File: config.mk
export PLATFORM = ihp-sg13g2
export DESIGN_NAME = pipeline_stall_controller
export DESIGN_NICKNAME = d
export VERILOG_FILES = /design/src/rtl/pipeline_stall_controller.sv
export SDC_FILE = /design/constraint.sdc
export NUM_CORES = 1
export LEC_CHECK = 0
export BUFFER_PORTS_ARGS = -buffer_cell sg13g2_buf_1
export CAP_MARGIN = 20
export CORE_ASPECT_RATIO = 0.75
export CORE_MARGIN = 20
export CORE_UTILIZATION = 48
export CTS_CLUSTER_SIZE = 8
export DETAILED_ROUTE_END_ITERATION = 16
export PLACE_DENSITY = 0.83
export SYNTH_ARGS = -nofsm -noshare
export SYNTH_HDL_FRONTEND = slang
export SYNTH_SLANG_ARGS = --single-unit
File: constraint.sdc
create_clock -name clk -period 1.9 [get_ports clk]
set_clock_uncertainty 0.2 [all_clocks]
set_input_delay 0.095 -clock clk [delete_from_list [all_inputs] [get_ports clk]]
set_output_delay 0.095 -clock clk [all_outputs]
set_load 0.01 [all_outputs]
File: src/rtl/pipeline_stall_controller.sv
// Stall/flush controller that sits beside the fetch stage.
// Drives the PC register's 2-bit nop command and the IF/ID and ID/EX
// hold/flush/bubble strobes in the same cycle as the hazard, branch or
// memory-busy event. Also keeps a saturating count of stalled cycles.
module pipeline_stall_controller #(
  parameter int LOAD_STALL_CYCLES   = 1,
  parameter int BRANCH_FLUSH_CYCLES = 2,
  parameter int MEM_WAIT_MAX        = 15
) (
  input  logic        clk,
  input  logic        reset,
  input  logic [3:0]  id_rs1,
  input  logic [3:0]  id_rs2,
  input  logic        id_uses_rs1,
  input  logic        id_uses_rs2,
  input  logic [3:0]  ex_rd,
  input  logic        ex_mem_read,
  input  logic        branch_taken,
  input  logic        mem_busy,
  output logic [1:0]  pc_nop,
  output logic        if_id_hold,
  output logic        if_id_flush,
  output logic        id_ex_bubble,
  output logic        pipe_freeze,
  output logic        mem_timeout,
  output logic [15:0] stall_count
);

  typedef enum logic [1:0] {RUN, LOAD_STALL, MEM_WAIT, FLUSH} state_t;
  // What the pipeline is told to do this cycle, after priority resolution.
  typedef enum logic [1:0] {ACT_NONE, ACT_LU, ACT_FLUSH, ACT_MEM} act_t;

  localparam logic [2:0] LS_RELOAD = 3'(LOAD_STALL_CYCLES - 1);
  localparam logic [2:0] BR_RELOAD = 3'(BRANCH_FLUSH_CYCLES - 1);
  localparam logic [7:0] WAIT_MAX  = 8'(MEM_WAIT_MAX);

  state_t      state_reg, state_next;
  logic [2:0]  rem_reg, rem_next;
  logic [7:0]  wait_cnt_reg, wait_cnt_next;
  logic        mem_timeout_reg, mem_timeout_next;
  logic        ignore_busy_reg, ignore_busy_next;
  logic [15:0] stall_count_reg;

  logic        lu;
  logic        busy;
  state_t      eff_state;
  act_t        act;
  logic [7:0]  wait_inc;

  // Hazard decode, effective state and priority-resolved action
  always_comb begin
    lu = ex_mem_read && (ex_rd != 4'd0) &&
         ((id_uses_rs1 && (id_rs1 == ex_rd)) || (id_uses_rs2 && (id_rs2 == ex_rd)));
    // After a timeout, a still-high mem_busy is disregarded until it drops.
    busy = mem_busy && !ignore_busy_reg;
    // Leaving MEM_WAIT, the same cycle is handled as the state it interrupted;
    // a non-zero rem means a load stall was preempted.
    eff_state = state_reg;
    if (state_reg == MEM_WAIT && !busy)
      eff_state = (rem_reg != 3'd0) ? LOAD_STALL : RUN;
    act = ACT_NONE;
    if (busy)
      act = ACT_MEM;
    else if (branch_taken || eff_state == FLUSH)
      act = ACT_FLUSH;
    else if (lu || eff_state == LOAD_STALL)
      act = ACT_LU;
    wait_inc = (state_reg == MEM_WAIT) ? wait_cnt_reg + 8'd1 : 8'd1;
  end

  // Next-state and counter update logic
  always_comb begin
    state_next       = RUN;
    rem_next         = 3'd0;
    wait_cnt_next    = 8'd0;
    mem_timeout_next = mem_timeout_reg;
    ignore_busy_next = ignore_busy_reg && mem_busy;
    case (act)
      ACT_MEM: begin
        if (wait_inc >= WAIT_MAX) begin
          mem_timeout_next = 1'b1;
          ignore_busy_next = 1'b1;
        end else begin
          state_next    = MEM_WAIT;
          wait_cnt_next = wait_inc;
          // Keep the outstanding load-stall count so it resumes afterwards.
          if (state_reg == LOAD_STALL || state_reg == MEM_WAIT)
            rem_next = rem_reg;
        end
      end
      ACT_FLUSH: begin
        if (branch_taken) begin
          if (BRANCH_FLUSH_CYCLES > 1) begin
            state_next = FLUSH;
            rem_next   = BR_RELOAD;
          end
        end else if (rem_reg > 3'd1) begin
          state_next = FLUSH;
          rem_next   = rem_reg - 3'd1;
        end
      end
      ACT_LU: begin
        if (eff_state == LOAD_STALL) begin
          if (rem_reg > 3'd1) begin
            state_next = LOAD_STALL;
            rem_next   = rem_reg - 3'd1;
          end
        end else if (LOAD_STALL_CYCLES > 1) begin
          state_next = LOAD_STALL;
          rem_next   = LS_RELOAD;
        end
      end
      default: ;
    endcase
  end

  // Mealy outputs, forced quiet while reset is asserted
  always_comb begin
    pc_nop       = 2'b00;
    if_id_hold   = 1'b0;
    if_id_flush  = 1'b0;
    id_ex_bubble = 1'b0;
    pipe_freeze  = 1'b0;
    if (!reset) begin
      case (act)
        ACT_MEM: begin
          pc_nop      = 2'b10;
          if_id_hold  = 1'b1;
          pipe_freeze = 1'b1;
        end
        ACT_FLUSH: begin
          if_id_flush  = 1'b1;
          id_ex_bubble = 1'b1;
        end
        ACT_LU: begin
          pc_nop       = 2'b01;
          if_id_hold   = 1'b1;
          id_ex_bubble = 1'b1;
        end
        default: ;
      endcase
    end
  end

  // State, counters and sticky timeout flag
  always_ff @(posedge clk) begin
    if (reset) begin
      state_reg       <= RUN;
      rem_reg         <= 3'd0;
      wait_cnt_reg    <= 8'd0;
      mem_timeout_reg <= 1'b0;
      ignore_busy_reg <= 1'b0;
      stall_count_reg <= 16'd0;
    end else begin
      state_reg       <= state_next;
      rem_reg         <= rem_next;
      wait_cnt_reg    <= wait_cnt_next;
      mem_timeout_reg <= mem_timeout_next;
      ignore_busy_reg <= ignore_busy_next;
      if (pc_nop != 2'b00 && stall_count_reg != 16'hFFFF)
        stall_count_reg <= stall_count_reg + 16'd1;
    end
  end

  assign mem_timeout = mem_timeout_reg;
  assign stall_count = stall_count_reg;

endmodule

==> results of run 1 <==
repair_timing:
action                                  4_1_cts  5_1_grt
hold buffers                                  4        0
setup buffers                                 0        1
endpoints found under the setup margin        0        1
endpoints found under the hold margin         7        0
metrics by stage:
step	hold slack [ps]	util
2_1_floorplan	-4.77	-
4_1_cts	99.4	0.627
5_1_grt	137	0.628
3_3_place_gp	69.3	0.596
6_report	113	0.628
3_5_place_dp	78.2	0.596
where the power goes:
group	switching, W	total, W	internal, W
Sequential	0.00000933	0.000906	0.000897
Combinational	0.0000652	0.000106	0.0000406
Clock	0.000158	0.000332	0.000174
worst max-delay path by stage:
stage / from / endpoint / cells past startpoint
2_1_floorplan: stall_count[7]$_SDFFE_PP0P_ / stall_count[10]$_SDFFE_PP0P_ / 6
3_5_place_dp: stall_count[7]$_SDFFE_PP0P_ / stall_count[10]$_SDFFE_PP0P_ / 6
3_3_place_gp: stall_count[7]$_SDFFE_PP0P_ / stall_count[10]$_SDFFE_PP0P_ / 6
4_1_cts: stall_count[7]$_SDFFE_PP0P_ / stall_count[10]$_SDFFE_PP0P_ / 6
6_report: stall_count[7]$_SDFFE_PP0P_ / stall_count[10]$_SDFFE_PP0P_ / 6
5_1_grt: stall_count[7]$_SDFFE_PP0P_ / stall_count[10]$_SDFFE_PP0P_ / 6
cell type report:
| cell class | instances | share of cell area |
|---|---|---|
| multi-input cells | 171 | 0.419 |
| flip-flops and latches | 31 | 0.368 |
| repair buffers | 53 | 0.102 |
| tie cells | 35 | 0.0616 |
| clock buffers | 9 | 0.0317 |
| inverters | 12 | 0.0158 |
| clock inverters | 1 | 0.00132 |
layer usage:
layer,wire length (µm),share of wire,global-route usage,vias to the layer above
Metal5,0,0,0,-
Metal1,-,-,-,948
Metal4,215,0.031,0.000940,0
Metal3,3070,0.44,0.101,37
Metal2,3710,0.53,0.177,761
critical path: cells and delay by family (launching register included):
| family | cells | cell delay, ps |
|---|---|---|
| AOI/OAI and AO/OA | 2 | 410 |
| muxes | 1 | 160 |
| DFF | 1 | 260 |
| and+or+nand+nor | 3 | 610 |
cells in the final DEF (no fill, tap or decap), types with 7 or more instances in the layout:
cell      netlist  layout
nor2b_1        16      16
nand3_1         9       9
nor2_1         33      33
a21oi_1        15      15
mux2_1          9       9
inv_1          12      13
tiehi           1      31
buf_1           5      49
nand2_1        11      11
nor3_1         11      11
o21ai_1        12      12
xor2_1          7       7
dfrbpq_1       31      31
buf_4           0       9
cells by family (layout without fill, tap and decap cells):
kind of cell,Yosys count,in the layout,share of synthesized area
AOI/OAI and AO/OA,39,39,0.119
xor gates and xnor gates,8,8,0.0343
muxes,9,9,0.0482
DFF,31,31,0.448
buffers and inverters,18,75,0.0370
and+or+nand+nor,115,115,0.309
other,2,35,0.00429
synth_stat cells:
cell type | n | area, µm²
and4_2 | 1 | 16.3
xnor2_1 | 1 | 14.5
a221oi_1 | 5 | 72.6
nor3_2 | 1 | 16.3
and3_1 | 5 | 63.5
or2_1 | 4 | 36.3
inv_1 | 12 | 65.3
a21oi_2 | 1 | 14.5
buf_8 | 1 | 23.6
nor4_1 | 5 | 54.4
nor3_1 | 11 | 99.8
buf_1 | 5 | 36.3
a22oi_1 | 2 | 21.7
o21ai_1 | 12 | 109
nand2b_1 | 3 | 27.2
tielo | 1 | 7.26
nand2_1 | 11 | 79.8
xor2_1 | 7 | 102
nor2b_1 | 16 | 145
nor2_1 | 33 | 240
dfrbpq_1 | 31 | 1520
tiehi | 1 | 7.26
nand3b_1 | 1 | 12.7
and2_1 | 4 | 36.3
or3_1 | 3 | 38.1
mux2_1 | 9 | 163
nand3_1 | 9 | 81.6
a21oi_1 | 15 | 136
and4_1 | 3 | 43.5
a21o_1 | 4 | 50.8
nand4_1 | 5 | 54.4
==> results summary, run 1 <==
The run finished with clean final reports. Each instance of the synthesized netlist takes up on average ~15 µm². The endpoint class of the critical path is a flop. The clock slew seen by the registers of the worst setup and hold paths came out at roughly 40 ps. The number of max-fanout violations in the final report came out at 0. Power comes to roughly 0.0013 W. For the worst setup path, the data arrival time is about 1700 ps. The post-place instance area is 3920 µm².

The share of the clock period used by the worst path is 0.926. The relative max-transition margin is 0.860. The sum of negative setup slack is 0 ps. The clock sink count came out at 31. The global placement routability congestion is about 0.56.

The part of the Yosys area used for sequential elements came out at 0.448. The tightest min-delay check is of the reg -> reg type. The number of top-level pins is 42. The final design instance area without fill is roughly 4100 µm². Excluding fillers, the count of instances in the completed layout stands at ~310. For this run, the total global-route usage over all layers was measured as 0.0669. The worst ir drop on vdd came out at between 4 and 5 mV. Setup slack closes at 140 ps. The clock tree from TritonCTS is done. Across the run, the number of max-cap violations was 0. The routed wire length per instance came out at 22.4 µm. The number of distinct library cells after synthesis came out at 31. The count of routing violations after the opening detailed-route iteration came out at roughly 110. The fill cell instance count of the final layout is around 360. The clock period minus worst slack came out at 1760 ps.

The overall routed net length came out at approximately 7000 µm. The core region area is between 6000 and 7000 µm². The post-layout net count came out at 332. The detailed-routing iteration count for the pre-antenna-repair pass came out at 4.

The count of buffers inserted at the top-level ports came out at a little over 40. The die outline height came out at roughly 110 µm. The register bit count reported by yosys came out at 31. The total power per unit cell area came out at roughly 330 nW/µm². The number of H-tree levels came out at 3. For this block, the via count after detailed routing is between 1500 and 2000.

Along the worst hold path, the cell count comes to 2. The worst setup path is launched from a flop. The worst hold path terminates at rem_reg[2]$_SDFFE_PP0P_.

The area of the multi-input gates came out at about 1700 µm². The setup slack after placement is between 150 and 200 ps. CTS placed an instance of buf_4 at the clock tree root. The TritonCTS buffer count is 9.

The global-route wire length before repair is roughly 11000 µm. The highest-delay cell along the critical path is dfrbpq_1. The number of cells on the worst reg-to-reg path is 6. The worst setup path is of the reg -> reg kind.

The count of endpoints failing setup in the final report is 0. The netlist area before placement is between 3000 and 4000 µm². The final count of hold timing violations is 0.

The highest achievable clock rate came out at 0.568 GHz. The die covers around 15000 µm². Of the cells placed in the final design, the portion with a size suffix greater than 1 is 0.0385.

The number of global-route vias before repair is approximately 1800. The clock latency reported for the late side of the worst-skew pair came out at 220 ps. The global-route congestion overflow total is 0. The max-slew violation count came out at 0. The standby leakage power is about 170 nW. The area growth from synthesis to layout is 21.7%. The initial antenna violation count is 0.

The floorplan has 18 rows. Data on the critical path is required at its endpoint by between 1500 and 2000 ps. The setup slack on the worst flop-to-flop path came out at 140 ps.

The number of tap instances came out at 0. The post-cts sizing count is 0. The x dimension of the die is approximately 140 µm. The remaining design rule violation count came out at 0. On the worst path, the slowest cell contributes a delay of roughly 260 ps. Using the TritonRoute via totals, the vias-per-cell ratio works out to 5.60. The pin count of the biggest net entering global routing came out at 9.

The clock passes through at most 2 buffers. The number of synthesis warnings is 1. The hold path startpoint is rem_reg[2]$_SDFFE_PP0P_.

The starting density of the core is 0.516. The HPWL after detailed placement is about 5500 µm. In this run the critical register-to-register path is captured at stall_count[10]$_SDFFE_PP0P_. The number of routed nets with antenna violations is 0. In this run the critical register-to-register path is launched from stall_count[7]$_SDFFE_PP0P_. At the pin with the least slew margin, the transition time is about 350 ps. The total inserted antenna cells came out at 0. The flip-flop count of the largest register after layout is 16. The cell count after synthesis came out at roughly 220.

Walking the worst path, the cells encountered are and4_1 > nand4_1 > and3_1 > a22oi_1 > a21o_1 > mux2_1. Setup repair after global routing left no endpoint under its margin. The cell count after placement came out at between 200 and 300.

The worst-path maximum fanout came out at 8. The sequential standard cell area came out at 1520 µm².
No activity file was read; power rests on OpenSTA's default activity.
==> run 2, diff against run 1 <==
- CORE_ASPECT_RATIO: 0.75 -> 1.2
==> results summary, run 2 (synthesized netlist as in run 1, its figures left out) <==
The run finished with clean final reports. The count of vias placed by the detailed router came out at 1684 (-3.6%). The HPWL after detailed placement was 4950 µm (-11%). By startpoint and endpoint, the worst setup path is classified as reg -> reg. The number of routed nets with antenna violations came out at 0 (unchanged).

The starting density of the core is 0.511 (-0.00550). The global-route congestion overflow total came out at 0 (unchanged). The max-capacitance violation count is 0 (unchanged). Setup repair after global routing left no endpoint under its margin. The setup slack after layout came out at 255 ps (+115 ps). The final design instance area without fill came out at 4090 µm² (-0.75%). The clock sink count is 31 (unchanged). The post-CTS setup buffer count is 0 (unchanged).

The final count of hold timing violations came out at 0 (unchanged). The fraction of final layout cells sized beyond drive strength 1 was 0.0388 (+0.000373). The length of routed Metal3 wiring came to 2730 µm (-11%). The worst ir drop on vdd is 2.88 mV (-31%).

The count of routing violations after the opening detailed-route iteration came out at 75 (-29%). The count of buffers inserted at the top-level ports is 41 (unchanged). The number of max-fanout violations in the final report came out at 0 (unchanged). The number of H-tree levels came out at 3 (unchanged). The routed wire length per instance came out at 19.8 µm (-12%). The post-layout net count came out at 329 (-0.90%). The number of cells traversed by the worst register-to-register path came out at 6 (unchanged). The slowest stage of the critical path belongs to the cell dfrbpq_1.

The detailed-routing iteration count for the pre-antenna-repair pass came out at 4 (unchanged). The clock latency reported for the late side of the worst-skew pair came to 220 ps (about the same). The count of endpoints failing setup in the final report came out at 0 (unchanged). The overall track demand over capacity in global routing came out at 0.0572 (-0.00967). The clock slew seen by the registers of the worst setup and hold paths is 40 ps (about the same).

The critical path data arrival time came out at 1550 ps (-120 ps). The data required time at the worst endpoint came out at 1810 ps (about the same). In the layout the commonest cells are 47 x buf_1, 33 x nor2_1, 31 x dfrbpq_1, 31 x tiehi, 16 x nor2b_1. The x dimension of the die came to 117 µm (-15%).

The clock root buffer is buf_4. The Metal2 routed wirelength after detailed routing came to 3220 µm (-13%). The max-slew violation count came to 0 (unchanged). The delay of the slowest cell on the worst path is 250 ps (about the same). The maximum buffer depth of the clock tree is 2 (unchanged). The clock period minus worst slack came out at 1650 ps (-115 ps). The sum of negative setup slack is 0 ps (unchanged). The total power is 0.00134 W (-0.65%). The pin count of the biggest net entering global routing was 9 (unchanged). The number of top-level pins came out at 42 (unchanged).

The standby leakage power came out at 172 nW (+3.2%). The kind of start point of the critical path is a flop. The worst hold path class is reg -> reg. The core region area came to 6640 µm² (+1.1%). The number of stages on the worst hold path is 2 (unchanged). The share of the clock period used by the worst path came out at 0.866 (-0.0604). The die outline height was 132 µm (+17%). The setup slack after placement is 274 ps (+96.6 ps). The number of tap instances is 0 (unchanged). The full die area came out at 15400 µm² (-0.27%). The initial antenna violation count came out at 0 (unchanged). The global-route wire length before repair is 9810 µm (-14%).

The overall routed net length was 6100 µm (-13%). The highest achievable clock rate came out at 0.608 GHz (+7.0%). STA classifies the critical path endpoint as a flop.

The worst-path maximum fanout is 8 (unchanged). The most common cell after layout, fill and taps aside is buf_1. The post-place instance area came to 3910 µm² (-0.19%).

The total inserted antenna cells came out at 0 (unchanged). The routed length on Metal4 was 151 µm (-30%). The fill cell instance count of the final layout was 367 (+3.1%). The standard-cell row count is 23 (+5). The detailed-route vias per instance came out at 5.45 (-2.6%). The number of global-route vias before repair was 1680 (-7.1%). The clock tree from TritonCTS is done. The remaining design rule violation count came to 0 (unchanged). The layout overhead on the synthesized area is 20.8%. The global placement routability congestion is 0.581 (+4.0%). The total power per unit cell area is 326 nW/µm² (+0.10%). The measured slew at the worst slew-check pin came to 359 ps (+8.24 ps). The flip-flop count of the largest register after layout came to 16 (unchanged). Walking the worst path, the cells encountered are and4_1 > nand4_1 > and3_1 > a22oi_1 > a21o_1 > mux2_1. The TritonCTS buffer count came out at 9 (unchanged).

The relative max-transition margin is 0.857 (-0.00329).
[run 2: cell count changes in the layout (fill, tap and decap cells not counted), sizes merged]
| cell | change |
|---|---|
| dlygate4sd3 | -1 |
| buf | -2 |
[run 2: metrics by stage]
stage	hold WS [ps]	util	cells
global route	105	0.617	309
finish	89.8	0.617	309
floorplan	-4.77	-	255
global placement	73.7	0.589	296
detailed placement	80.9	0.589	296
CTS	92.7	0.617	309
[run 2: power breakdown]
part           internal, W   total, W  switching [W]
Sequential        0.000897   0.000905     0.00000879
Clock             0.000174   0.000330       0.000156
Combinational    0.0000388  0.0000995      0.0000607
Total              0.00111    0.00134       0.000225
[run 2: layout make-up]
cell class / count / area (µm²) / area share
clock buffer: 9 / 131 / 0.0319
timing repair buffer: 50 / 390 / 0.0953
tie: 35 / 254 / 0.0621
inverter: 12 / 65.3 / 0.0160
sequential: 31 / 1520 / 0.371
multi-input combinational: 171 / 1730 / 0.422
clock inverter: 1 / 5.44 / 0.00133
[run 2: per-layer routing]
layer	share of wire	GRT usage	vias up
Metal5	0	0	-
Metal2	0.53	0.143	713
Metal1	-	-	936
Metal3	0.45	0.0923	35
Metal4	0.025	0	0
[run 2: timing repair]
action	in CTS	in global routing
resized for setup	0	0
hold buffers	3	0
endpoints found under the hold margin	6	0
[run 2: critical path: cells and delay by family, from the launching register on]
family	cells	cell delay, ps
mux	1	150
compound gates	2	350
flops	1	250
simple gates	3	590
[run 2: path summary, 6_finish.rpt]
check	from	end	slack (ps)
worst max-delay path	stall_count[7]$_SDFFE_PP0P_	stall_count[10]$_SDFFE_PP0P_	250
worst min-delay path	mem_timeout$_SDFFE_PP0P_	mem_timeout$_SDFFE_PP0P_	90
worst max register to register	stall_count[7]$_SDFFE_PP0P_	stall_count[10]$_SDFFE_PP0P_	250
worst min register to register	mem_timeout$_SDFFE_PP0P_	mem_timeout$_SDFFE_PP0P_	90
==> run 3, diff against run 2 <==
--- a/config.mk
+++ b/config.mk
@@ -14,3 +14,3 @@
 export DETAILED_ROUTE_END_ITERATION = 16
-export PLACE_DENSITY = 0.83
+export PLACE_DENSITY = 0.86
 export SYNTH_ARGS = -nofsm -noshare
==> constraint.sdc (replaced) <==
create_clock -name clk -period 1.4 [get_ports clk]
set_clock_uncertainty 0.2 [all_clocks]
set_input_delay 0.14 -clock clk [delete_from_list [all_inputs] [get_ports clk]]
set_output_delay 0.14 -clock clk [all_outputs]
set_load 0.01 [all_outputs]
==> results summary, run 3 (synthesized netlist as in run 1, its figures left out) <==
The flow ran to the end, but the final reports show violations. The checks that failed: setup timing. The worst setup path is captured at an output port. The clock latency reported for the late side of the worst-skew pair is 220 ps (about the same). The TritonCTS buffer count is 9 (unchanged). The relative max-transition margin came out at 0.893 (+0.0365). After layout, the minimum clock period comes to about 1600 ps. The number of max-fanout violations in the final report is 0 (unchanged). The core region area is 6640 µm² (unchanged). The standard-cell row count came out at 23 (unchanged).

The Metal2 capacity usage during global routing came out at 0.201 (+0.0583). The sum of negative setup slack is -1650 ps (-1650 ps). TritonCTS built the clock tree. The max-slew violation count was 0 (unchanged). The maximum buffer depth of the clock tree was 2 (unchanged).

Traced cell by cell, the critical path runs through or3_1 > a21o_1 > a21o_1 > o21ai_1 > buf_2 > a21oi_2 > buf_2. The number of routed nets with antenna violations is 0 (unchanged). The detailed-route vias per instance is 5.43 (-0.44%). The full die area is 15400 µm² (unchanged).

Leaving out fill and tap cells, the most frequent cell in the layout is buf_1. The delay of the slowest cell on the worst path came out at 180 ps (-70 ps). In the layout the commonest cells are 109 x buf_1, 31 x tiehi, 30 x nor2_1. The global placement routability congestion came out at 0.570 (-1.9%).

The fraction of the core area covered by cells at the end of the flow is 0.724 (+0.107). The global-route congestion overflow total came out at 0 (unchanged). The clock sink count is 31 (unchanged). The most crowded layer after global routing is Metal2. The worst ir drop on vdd came to 3.66 mV (+27%). The largest individual stage delay along the critical path comes from the cell dfrbpq_1. The initial antenna violation count is 0 (unchanged).

The clock slew seen by the registers of the worst setup and hold paths was 40 ps (about the same). STA classifies the critical path startpoint as a flop. The tightest min-delay check is of the in -> reg type. The total inserted antenna cells is 0 (unchanged).

The routed wire length per instance was 21.0 µm (+6.2%). The HPWL after detailed placement came out at 5900 µm (+19%). The max-capacitance violation count came out at 0 (unchanged). The critical path data arrival time is 1230 ps (-320 ps).

The overall routed net length came out at 8040 µm (+32%). The number of top-level pins is 42 (unchanged). The x dimension of the die came out at 117 µm (unchanged).

The measured slew at the worst slew-check pin is 268 ps (-91.6 ps). The number of global-route vias before repair is 1990 (+18%). The share of the clock period used by the worst path came out at 1.12. The remaining design rule violation count is 0 (unchanged). The setup slack after layout is -168 ps (-423 ps). The count of vias placed by the detailed router came to 2078 (+23%). The count of endpoints failing setup in the final report came out at 19 (+19). The die outline height is 132 µm (unchanged).

The clock root buffer is buf_4. The global-route wire length before repair is 12400 µm (+27%). The final cell count without fillers is 383 (+24%).

The standby leakage power came to 140 nW (-19%). The flip-flop count of the largest register after layout came to 16 (unchanged). The total power per unit cell area is 400 nW/µm² (+23%). The number of H-tree levels came out at 3 (unchanged). The starting density of the core came out at 0.511 (unchanged). The count of routing violations after the opening detailed-route iteration came to 133 (+77%). The Metal3 routing resource usage after global routing is 0.0997 (+0.00733). The routing usage on Metal4 came out at 0 (unchanged).

The data required time at the worst endpoint came out at 1060 ps (-750 ps). The final count of hold timing violations came out at 0 (unchanged). The cell count after placement came out at 345 (+17%).

The post-place instance area came out at 4270 µm² (+9.4%). The pin count of the biggest net entering global routing came out at 9 (unchanged). The layout overhead on the synthesized area is 41.9%. The count of buffers inserted at the top-level ports came out at 41 (unchanged). The worst-path maximum fanout came out at 3 (-5). The post-layout net count is 397 (+21%). The setup slack after placement came to -246 ps (-519 ps). The final design instance area without fill came out at 4810 µm² (+17%). The highest achievable clock rate came out at 0.638 GHz.

The detailed-routing iteration count for the pre-antenna-repair pass is 4 (unchanged). Setup repair after global routing could not meet its margin everywhere. The overall track demand over capacity in global routing was 0.0718 (+0.0146). The number of tap instances is 0 (unchanged). The fraction of final layout cells sized beyond drive strength 1 came out at 0.123 (+0.0839). The critical path class is reg -> out.
[run 3: worst paths after layout]
| kind | start | slack (ps) | to | depth (start not counted) |
|---|---|---|---|---|
| worst max-delay path | rem_reg[2]$_SDFFE_PP0P_ | -170 | if_id_hold | 7 |
| worst min-delay path | reset | 20 | stall_count[14]$_SDFFE_PP0P_ | 3 |
| worst max register to register | stall_count[0]$_SDFFE_PP0P_ | -140 | stall_count[14]$_SDFFE_PP0P_ | 8 |
| worst min register to register | mem_timeout$_SDFFE_PP0P_ | 100 | mem_timeout$_SDFFE_PP0P_ | 2 |
[run 3: stage by stage]
step                      power [W]  hold WS, ps
after floorplan             0.00133         40.2
after global placement      0.00138         78.8
after detailed placement    0.00139         94.3
after CTS                   0.00192         13.3
after global routing        0.00200         15.0
final                       0.00192         18.8
[run 3: cell type report]
cell class                      instances  area (µm²)
Sequential cell                        31        1530
Clock buffer                           15         174
Timing Repair Buffer                  118         949
Fill cell                             312        1830
Multi-Input combinational cell        171        1830
Tie cell                               35         254
Inverter                               12        65.3
Clock inverter                          1        5.44
[run 3: power by group]
| group | total (W) | switching [W] | internal, W |
|---|---|---|---|
| combinational | 0.000186 | 0.000106 | 0.0000797 |
| sequential | 0.00123 | 0.00000757 | 0.00122 |
| clock | 0.000510 | 0.000225 | 0.000285 |
[run 3: routing by layer]
metal | vias to the layer above | wire length [µm]
Metal1 | 1086 | -
Metal2 | 915 | 4540
Metal3 | 77 | 3060
Metal4 | 0 | 430
Metal5 | - | 0
[run 3: what timing repair did]
item	in CTS	in global routing
hold buffers	3	0
setup buffers	14	8
pin swaps	13	10
endpoints found under the setup margin	18	21
gates resized for setup	16	11
endpoints found under the hold margin	3	0
[run 3: worst max-delay path: cells and delay by family (launching register included)]
kind,cells,cell delay [ps]
AOI/OAI and AO/OA,4,450
buffers and inverters,2,220
DFF,1,180
and+or+nand+nor,1,160
